[src/rtl/calc_sequencer.sv]
// Four-bit pushbutton calculator: a debounced confirm button steps through
// operand A entry, operand B/op entry, a single calculate cycle and result display.
module calc_sequencer #(
    parameter int unsigned DEBOUNCE_CYCLES = 1_000_000
) (
    input  logic       clk,
    input  logic       reset,
    input  logic       btn_confirm,
    input  logic [3:0] sw,
    input  logic [1:0] op_sel,
    output logic       confirmed_operand1,
    output logic       confirmed_operand2,
    output logic [3:0] result,
    output logic       flag,
    output logic       busy
);

    typedef enum logic [1:0] {ENTER_A, ENTER_B, CALC, SHOW} state_t;

    localparam logic [23:0] CNT_LAST = 24'(DEBOUNCE_CYCLES - 1);

    logic [1:0]  sync_reg;
    logic        db_reg;
    logic        db_prev_reg;
    logic [23:0] cnt_reg;
    logic        press;

    state_t      state_reg;
    state_t      state_next;

    logic [3:0]  op_a_reg;
    logic [3:0]  op_b_reg;
    logic [1:0]  op_reg;
    logic        co1_reg;
    logic        co2_reg;
    logic [3:0]  result_reg;
    logic        flag_reg;

    logic [4:0]  sum;
    logic [7:0]  prod;
    logic [3:0]  result_next;
    logic        flag_next;

    // Synchroniser, then the debounced level only follows a run of mismatching samples.
    always_ff @(posedge clk) begin
        if (reset) begin
            sync_reg    <= 2'b00;
            db_reg      <= 1'b0;
            db_prev_reg <= 1'b0;
            cnt_reg     <= '0;
        end else begin
            sync_reg    <= {sync_reg[0], btn_confirm};
            db_prev_reg <= db_reg;
            if (sync_reg[1] != db_reg) begin
                if (cnt_reg == CNT_LAST) begin
                    db_reg  <= sync_reg[1];
                    cnt_reg <= '0;
                end else begin
                    cnt_reg <= cnt_reg + 24'd1;
                end
            end else begin
                cnt_reg <= '0;
            end
        end
    end

    assign press = db_reg & ~db_prev_reg;

    always_ff @(posedge clk) begin
        if (reset) begin
            state_reg <= ENTER_A;
        end else begin
            state_reg <= state_next;
        end
    end

    always_comb begin
        state_next = state_reg;
        busy       = 1'b0;
        case (state_reg)
            ENTER_A: if (press) state_next = ENTER_B;
            ENTER_B: if (press) state_next = CALC;
            CALC: begin
                busy       = 1'b1;
                state_next = SHOW;
            end
            SHOW:    if (press) state_next = ENTER_A;
            default: state_next = ENTER_A;
        endcase
    end

    assign sum  = {1'b0, op_a_reg} + {1'b0, op_b_reg};
    assign prod = 8'(op_a_reg) * 8'(op_b_reg);

    always_comb begin
        result_next = 4'd0;
        flag_next   = 1'b0;
        case (op_reg)
            2'b00: begin
                result_next = sum[3:0];
                flag_next   = sum[4];
            end
            2'b01: begin
                result_next = op_a_reg - op_b_reg;
                flag_next   = (op_a_reg < op_b_reg);
            end
            2'b10: begin
                result_next = prod[3:0];
                flag_next   = |prod[7:4];
            end
            default: begin
                if (op_b_reg == 4'd0) begin
                    flag_next = 1'b1;
                end else begin
                    result_next = op_a_reg / op_b_reg;
                end
            end
        endcase
    end

    // Operands are captured only on accepted presses; results only on the CALC->SHOW edge.
    always_ff @(posedge clk) begin
        if (reset) begin
            op_a_reg   <= 4'd0;
            op_b_reg   <= 4'd0;
            op_reg     <= 2'd0;
            co1_reg    <= 1'b0;
            co2_reg    <= 1'b0;
            result_reg <= 4'd0;
            flag_reg   <= 1'b0;
        end else begin
            case (state_reg)
                ENTER_A: begin
                    if (press) begin
                        op_a_reg <= sw;
                        co1_reg  <= 1'b1;
                    end
                end
                ENTER_B: begin
                    if (press) begin
                        op_b_reg <= sw;
                        op_reg   <= op_sel;
                    end
                end
                CALC: begin
                    result_reg <= result_next;
                    flag_reg   <= flag_next;
                    co2_reg    <= 1'b1;
                end
                SHOW: begin
                    if (press) begin
                        co1_reg    <= 1'b0;
                        co2_reg    <= 1'b0;
                        result_reg <= 4'd0;
                        flag_reg   <= 1'b0;
                    end
                end
                default: ;
            endcase
        end
    end

    assign confirmed_operand1 = co1_reg;
    assign confirmed_operand2 = co2_reg;
    assign result             = result_reg;
    assign flag               = flag_reg;

endmodule

[config.mk]
export PLATFORM = asap7
export DESIGN_NAME = calc_sequencer
export DESIGN_NICKNAME = d
export VERILOG_FILES = /design/src/rtl/calc_sequencer.sv
export SDC_FILE = /design/constraint.sdc
export NUM_CORES = 1
export LEC_CHECK = 0
export ABC_AREA = 1
export ABC_CLOCK_PERIOD_IN_PS = 355
export BUFFER_PORTS_ARGS = -buffer_cell BUFx2_ASAP7_75t_R
export CAP_MARGIN = 25
export CORE_MARGIN = 2
export CORE_UTILIZATION = 55
export CORNER = TC
export CTS_CLUSTER_DIAMETER = 15
export DETAILED_ROUTE_END_ITERATION = 10
export PLACE_DENSITY = 0.78
export SYNTH_ARGS = -nofsm -noshare
export SYNTH_HDL_FRONTEND = slang
export SYNTH_SLANG_ARGS = --single-unit
[constraint.sdc]
# times in ps, capacitances in fF
create_clock -name clk -period 355 [get_ports clk]
set_clock_uncertainty 15 [all_clocks]
set_input_delay 88.75 -clock clk [delete_from_list [all_inputs] [get_ports clk]]
set_output_delay 88.75 -clock clk [all_outputs]
set_load 1 [all_outputs]
==> results of run 1 <==
## cell families after synthesis
family | synth area share
XOR/XNOR | 0.0357
AND/OR/NAND/NOR | 0.336
buffers and inverters | 0.0781
adder cells (fa/ha/maj) | 0.0272
flip-flops | 0.305
AO/OA/AOI/OAI | 0.218
## worst max-delay path by stage
| stage | start | end | slack (ps) |
|---|---|---|---|
| 2_1_floorplan | op_b_reg[1] | result[0] | -35 |
| 3_5_place_dp | op_b_reg[0] | result[0] | -19 |
| 4_1_cts | op_b_reg[1] | result[0] | -17 |
| 3_3_place_gp | op_b_reg[0] | result[0] | -8 |
| 6_report | op_b_reg[0] | result[0] | -19 |
| 5_1_grt | op_b_reg[2] | result[0] | -36 |
## cell usage after synthesis
master    number
NAND2x2        4
NOR2x2         8
BUFx3          3
BUFx2          6
AO21x1        14
INVx1         54
AO22x1         2
NAND2x1       30
OR3x2          2
AOI221x1       1
AOI21x1       20
DFFHQNx1      47
INVx3          3
AO32x1         1
AND5x1         1
AND2x2        15
AND4x1         3
XNOR2x2        2
BUFx4f         2
FAx1           6
OR4x1          4
OR2x4          1
NAND3x1        7
NOR2x1        39
OR5x1          1
NOR3x1         2
AOI22x1        1
XOR2x2         8
OA211x2        2
AND3x2         2
OAI21x1       18
OA22x2         1
OR3x1         10
AND3x1        24
OA21x2        30
AND4x2         1
## timing repair
| item | 4_1_cts | 5_1_grt |
|---|---|---|
| setup endpoints to repair | 2 | 6 |
| resized for setup | 0 | 4 |
| pin swaps | 5 | 7 |
| setup buffers | 3 | 3 |
## power groups by stage
stage / Clock [mW] / Sequential (mW) / Combinational, mW
global route: 0.104 / 0.156 / 0.00703
floorplan: 0 / 0.163 / 0.00408
finish: 0.0979 / 0.156 / 0.00668
CTS: 0.0996 / 0.156 / 0.00660
global placement: 0 / 0.163 / 0.00657
detailed placement: 0 / 0.163 / 0.00659
## per-stage QoR
| stage | total power, mW | setup slack (ps) | std cells |
|---|---|---|---|
| finish | 0.260 | -19.3 | 479 |
| global route | 0.266 | -35.7 | 479 |
| CTS | 0.262 | -16.9 | 476 |
| detailed placement | 0.170 | -18.6 | 465 |
| global placement | 0.170 | -7.72 | 465 |
| floorplan | 0.167 | -35.2 | 375 |
## worst max-delay path: cells and delay by family, from the launching register on
family	cells	cell delay [ps]
AO/OA/AOI/OAI	7	122
flip-flops	1	67
buffers and inverters	2	47
AND/OR/NAND/NOR	3	42
adder cells (fa/ha/maj)	1	34
XOR/XNOR	1	33
## final cells by class
class | count | area (um^2) | share of cell area
inverter | 57 | 2.62 | 0.0518
timing repair buffer | 43 | 3.62 | 0.0713
sequential | 47 | 13.7 | 0.271
multi-input combinational | 260 | 27.9 | 0.551
clock inverter | 2 | 0.146 | 0.00288
tap | 64 | 1.87 | 0.0368
clock buffer | 6 | 0.802 | 0.0158
## layer usage
metal	track usage	part of all wire	vias to the layer above
M1	-	-	1291
M2	0.135	0.43	1593
M3	0.103	0.46	148
M4	0.0161	0.10	7
M5	0.00994	0.0069	0
M6	0	0	0
M7	0	0	-
## cells in the final DEF, fill, tap and decap left out, types with 8 or more instances in the layout
cell type  netlist  final
OA21x2          30     30
AOI21x1         20     20
NOR2x1          39     37
INVx1           54     54
XOR2x2           8      8
BUFx2            6     21
NOR2x2           8     10
NAND2x1         30     29
AND3x1          24     24
BUFx3            3     25
OR3x1           10     10
DFFHQNx1        47     46
OAI21x1         18     18
AO21x1          14     14
AND2x2          15     15
==> metrics.txt, run 1 <==
nets=between 400 and 500; Power Internal=about 200 uW; critical path fanouts, max=3; slowest CP cell=DFFHQNx1; worst hold path class=input port to flip-flop; Required @ worst endpoint=between 300 and 400 ps; Site Rows=32; combinational power share=0.026; Post-Syn Area=roughly 45 um^2; CTS sink cnt=47; WHS=between 20 and 30 ps; Synth cell types=36; global route overflow=0; Slew @ Worst Pin=about 75 ps; CORE AREA=approximately 77 um^2; Synth Instances=~380; Vias/cell=about 6.3; IO Port Bufs=16; setup slack after layout=-19.3 ps; reg-to-reg slack, setup=-19 ps; # DRC=0; DRT Wirelength=about 720 um; routed via count=3,039; io pins=17; Clk pwr share=0.376; status=finished, violations left; Seq/Total Area, Yosys=0.305; Worst setup SP type=flip-flop; Yosys warning count=1; hold_buf cts=0; CTS tree=built; Design Area, Final=just over 50 um^2; Num CTS Buffers=5; first-pass GRT wire length=about 1200 um; RSZ-0062 raised after global routing=true; Placement Cell Area=between 40 and 50 um^2; failing checks=setup timing; WS Path Type=flip-flop to flip-flop; flop and latch count out of synthesis=47; 1st-iter DRT viols=68; Initial Utilization=0.581; Max Freq=approximately 2700 MHz; Fillers=between 400 and 500; Max-slew headroom=0.767; final period utilization=1.05; reg2reg end=result[0]; post-route minimum period=374 ps; largest net degree at the start of global routing=16; Synthesized Nets=between 300 and 400; top post-synthesis cells by area=DFFHQNx1 (30%), NOR2x1 (7.6%), OA21x2 (6.8%), NAND2x1 (5.8%), INVx1 (5.3%); Clk pin slew, worst setup/hold paths=between 40 and 50 ps; max-slew violation count=0; drt first pass iters=4; Final setup viols=2; CP Data Arrival Time=roughly 400 ps; CTS Buffer Depth=2; Tot GR Track Use=0.0543; Worst-Skew Late Latency=about 58 ps; Clock Root Buffer=BUFx2; crit-path max cell delay=just under 70 ps; Peak VDD IR=2.84 mV; GP Congestion=approximately 0.58; antenna viol nets, final=0; die area=roughly 170 um^2; share of cells above drive strength 1=0.323; top-area cell type share of the netlist area=0.305; Routed WL per cell=~1.5 um; Syn Area/Cell=0.120 um^2; M4 wire length=~74 um; final setup TNS=-34.1 ps; number of flip-flops in the largest register=24; DP HPWL=approximately 590 um; WHS Endpoint=sync_reg[0]; Pwr Density=slightly above 5000 nW/um^2; hold_sp=btn_confirm; CP Cell Sequence=BUFx3 > XOR2x2 > NAND2x1 > OAI21x1 > FAx1 > AO21x1 > BUFx3 > AOI21x1 > NOR2x1 > OAI21x1 > NAND2x1 > AOI21x1 > OAI21x1 > AOI21x1; R2R Path Start=op_b_reg[0]; max-cap violations=0; Final Core Density=0.655; antenna cells=0; switching share of power=0.220; Syn-to-layout area delta=12.7%; dominant cell type by area after synthesis=DFFHQNx1; Switch Pwr=around 57 uW; Die Ht=13.0 um; register share of total power=0.598; Critical Path End Type=flip-flop; hold path cells=2; number of global-route vias before repair=a little under 3,000; Hold Violations, Final=0; leakage=roughly 52 nW; H-tree levels=2; M2 WL=slightly above 300 um; M3 WL=between 300 and 400 um; Die W=13.0 um; Reg2Reg Depth=14
Power figures use the tool's default switching activity.
==> run 2, diff against run 1 <==
- ABC_AREA: 1 -> not set
==> run 2 against run 1 <==
The run now ends clean. Global-route usage is essentially flat. Largest power group unchanged. Register-to-register slack improved by 20 ps. Critical path depth fell by 7. Power is 1.3% higher. Combinational power is 0.6% higher. Non-clock buffer count down 1.
==> metrics.txt, run 2 <==
top post-synthesis cells by area=DFFHQNx1 (34%), NAND2x1 (6.8%), OA211x2 (6.4%), AND3x1 (5.5%), NOR2x1 (4.4%) (was DFFHQNx1 (30%), NOR2x1 (7.6%), OA21x2 (6.8%), NAND2x1 (5.8%), INVx1 (5.3%)); routed via count=2,769 (was 3,039); Routed WL per cell=1.67 um (was 1.51 um); Power Internal=206 uW (was 203 uW); Final setup viols=0 (was 2); Pwr Density=5830 nW/um^2 (was 5130 nW/um^2); RSZ-0062 raised after global routing=true (unchanged); Synth Flop Type=DFFHQNx1 (unchanged); CP Cell Sequence=OR5x1 > OR5x1 > OR4x1 > OR3x1 > OR3x1 > XOR2x2 > AND2x4 (was BUFx3 > XOR2x2 > NAND2x1 > OAI21x1 > FAx1 > AO21x1 > BUFx3 > AOI21x1 > NOR2x1 > OAI21x1 > NAND2x1 > AOI21x1 > OAI21x1 > AOI21x1); antenna viol nets, final=0 (unchanged); Syn Area/Cell=0.126 um^2 (was 0.120 um^2); Clk pin slew, worst setup/hold paths=43 ps (was 46 ps); final cell count without fillers=413 (was 479); Critical Path End Type=flip-flop (unchanged); Initial Utilization=0.565 (was 0.581); GP Congestion=0.592 (was 0.583); status=complete, no violations (was finished, violations left); Max-slew headroom=0.656 (was 0.767); final period utilization=0.997 (was 1.05); Clock Root Buffer=BUFx2 (unchanged); io pins=17 (unchanged); number of global-route vias before repair=2,562 (was 2,885); Synth cell types=29 (was 36); Num CTS Buffers=5 (unchanged); Placed Instances=404 (was 465); switching share of power=0.219 (was 0.220); Site Rows=31 (was 32); flop and latch count out of synthesis=47 (unchanged); max-cap violations=0 (unchanged); DRT Wirelength=691 um (was 721 um); 1st-iter DRT viols=72 (was 68); IO Port Bufs=16 (unchanged); Synthesized Nets=333 (was 390); Die W=12.5 um (was 13.0 um); DP HPWL=541 um (was 592 um); slowest CP cell=DFFHQNx1 (unchanged); Worst setup SP type=flip-flop (unchanged); Die Ht=12.5 um (was 13.0 um); most common cell after layout, fill and taps aside=DFFHQNx1 (was INVx1); Max Freq=2830 MHz (was 2670 MHz); share of cells above drive strength 1=0.368 (was 0.323); Post-Syn Area=40.1 um^2 (was 45.0 um^2); CTS sink cnt=47 (unchanged); Hold Violations, Final=0 (unchanged); drt first pass iters=4 (unchanged); CP top delay family=simple AND/OR/NAND/NOR gates (was compound AO/OA/AOI/OAI gates); CTS Buffer Depth=2 (unchanged); leakage=48.3 nW (was 52.2 nW); largest net degree at the start of global routing=18 (was 16); hold_buf cts=0 (unchanged); WS Path Type=flip-flop to flip-flop (unchanged); most instantiated library cell after synthesis=DFFHQNx1 (was INVx1); reg-to-reg slack, setup=1 ps (was -19 ps); top-area cell type share of the netlist area=0.342 (was 0.305); worst hold path class=input port to flip-flop (unchanged); Yosys warning count=1 (unchanged); number of flip-flops in the largest register=24 (unchanged); first-pass GRT wire length=1180 um (was 1240 um); Final Core Density=0.638 (was 0.655); Synth Instances=318 (was 375); Post-synth ARST share=0 (unchanged); Design Area, Final=45.2 um^2 (was 50.7 um^2); Seq/Total Area, Yosys=0.342 (was 0.305); antenna cells=0 (unchanged); CP Data Arrival Time=386 ps (was 402 ps); most frequent cells after synthesis=DFFHQNx1 (47), NAND2x1 (31), INVx1 (28) (was INVx1 (54), DFFHQNx1 (47), NOR2x1 (39)); H-tree levels=2 (unchanged); global route overflow=0 (unchanged); register share of total power=0.593 (was 0.598); post-route minimum period=354 ps (was 374 ps); dominant cell type by area after synthesis=DFFHQNx1 (unchanged); CTS tree=built (unchanged); Placement Cell Area=44.1 um^2 (was 49.1 um^2); commonest non-fill, non-tap cells in the layout=DFFHQNx1 (46), NAND2x1 (30), INVx1 (26), BUFx3 (26), AND3x1 (25) (was INVx1 (54), DFFHQNx1 (46), NOR2x1 (37), OA21x2 (30), NAND2x1 (29)); # DRC=0 (unchanged); crit-path max cell delay=63 ps (was 67 ps); Tot GR Track Use=0.0538 (was 0.0543); Clk pwr share=0.382 (was 0.376); die area=157 um^2 (was 170 um^2); Worst-Skew Late Latency=58 ps (about the same); Syn-to-layout area delta=12.8% (was 12.7%); nets=365 (was 429); Peak VDD IR=1.98 mV (was 2.84 mV); Required @ worst endpoint=387 ps (was 383 ps); Worst Path Buf+Inv=0 (was 2); Vias/cell=6.70 (was 6.34); critical path fanouts, max=2 (was 3); CORE AREA=71.0 um^2 (was 77.4 um^2); Slew @ Worst Pin=110 ps (was 74.7 ps); combinational power share=0.025 (was 0.026); Switch Pwr=57.7 uW (was 57.1 uW); max-slew violation count=0 (unchanged)
run 2: cell count changes after synthesis, sizes merged, moves of 14 or more:
| cell | previous run | this run |
|---|---|---|
| OA211 | 2 | 22 |
| AOI21 | 20 | 5 |
| OR2 | 1 | 15 |
| NOR2 | 47 | 20 |
| INV | 57 | 28 |
| OA21 | 30 | 7 |
run 2: power groups by stage:
stage | clock [mW] | sequential [mW] | combinational, mW
global placement | 0 | 0.164 | 0.00670
global route | 0.106 | 0.156 | 0.00710
finish | 0.101 | 0.156 | 0.00672
CTS | 0.101 | 0.156 | 0.00679
floorplan | 0 | 0.164 | 0.00413
detailed placement | 0 | 0.164 | 0.00677
run 2: per-stage QoR:
step | total power, mW | setup slack, ps | hold WS (ps) | setup TNS [ps]
after detailed placement | 0.170 | 3.98 | 35.2 | 0
after CTS | 0.264 | 1.61 | 26.4 | 0
after global placement | 0.170 | 9.77 | 34.5 | 0
after floorplan | 0.168 | -44.8 | 33.9 | -98.0
final | 0.264 | 1.14 | 27.6 | 0
after global routing | 0.270 | -8.53 | 22.7 | -31.2
run 2: worst paths after layout:
kind                     from          end  cells past startpoint
setup / recovery   cnt_reg[2]  cnt_reg[23]                      7
hold reg to reg   sync_reg[0]  sync_reg[1]                      1
hold / removal    btn_confirm  sync_reg[0]                      2
setup reg to reg   cnt_reg[2]  cnt_reg[23]                      7
run 2: kinds of logic after synthesis:
group                      count (synthesis)  synth area share
and+or+nand+nor                          132             0.298
DFF                                       47             0.342
buffers and inverters                     45            0.0614
AOI/OAI and AO/OA                         69             0.194
xor gates and xnor gates                  16            0.0640
adders and majority gates                  9            0.0403
run 2: final cells by class:
cell class,count,area [um^2]
multi-input combinational,226,24.0
tap,62,1.81
fill,404,25.7
clock inverter,1,0.117
timing repair buffer,42,3.44
inverter,28,1.27
sequential,47,13.7
clock buffer,7,0.875
run 2: layer usage:
metal  track usage  vias up  wire length (um)
M1               -     1135                 -
M4          0.0155       11                60
M5          0.0106        0                 9
M6               0        0                 0
M7               0        -                 0
M3           0.104      146               321
M2           0.130     1477               299
run 2: repair_timing:
action	in CTS	in global routing
gates resized for setup	0	1
pin swaps	1	4
setup buffers	1	0
setup endpoints to repair	1	5
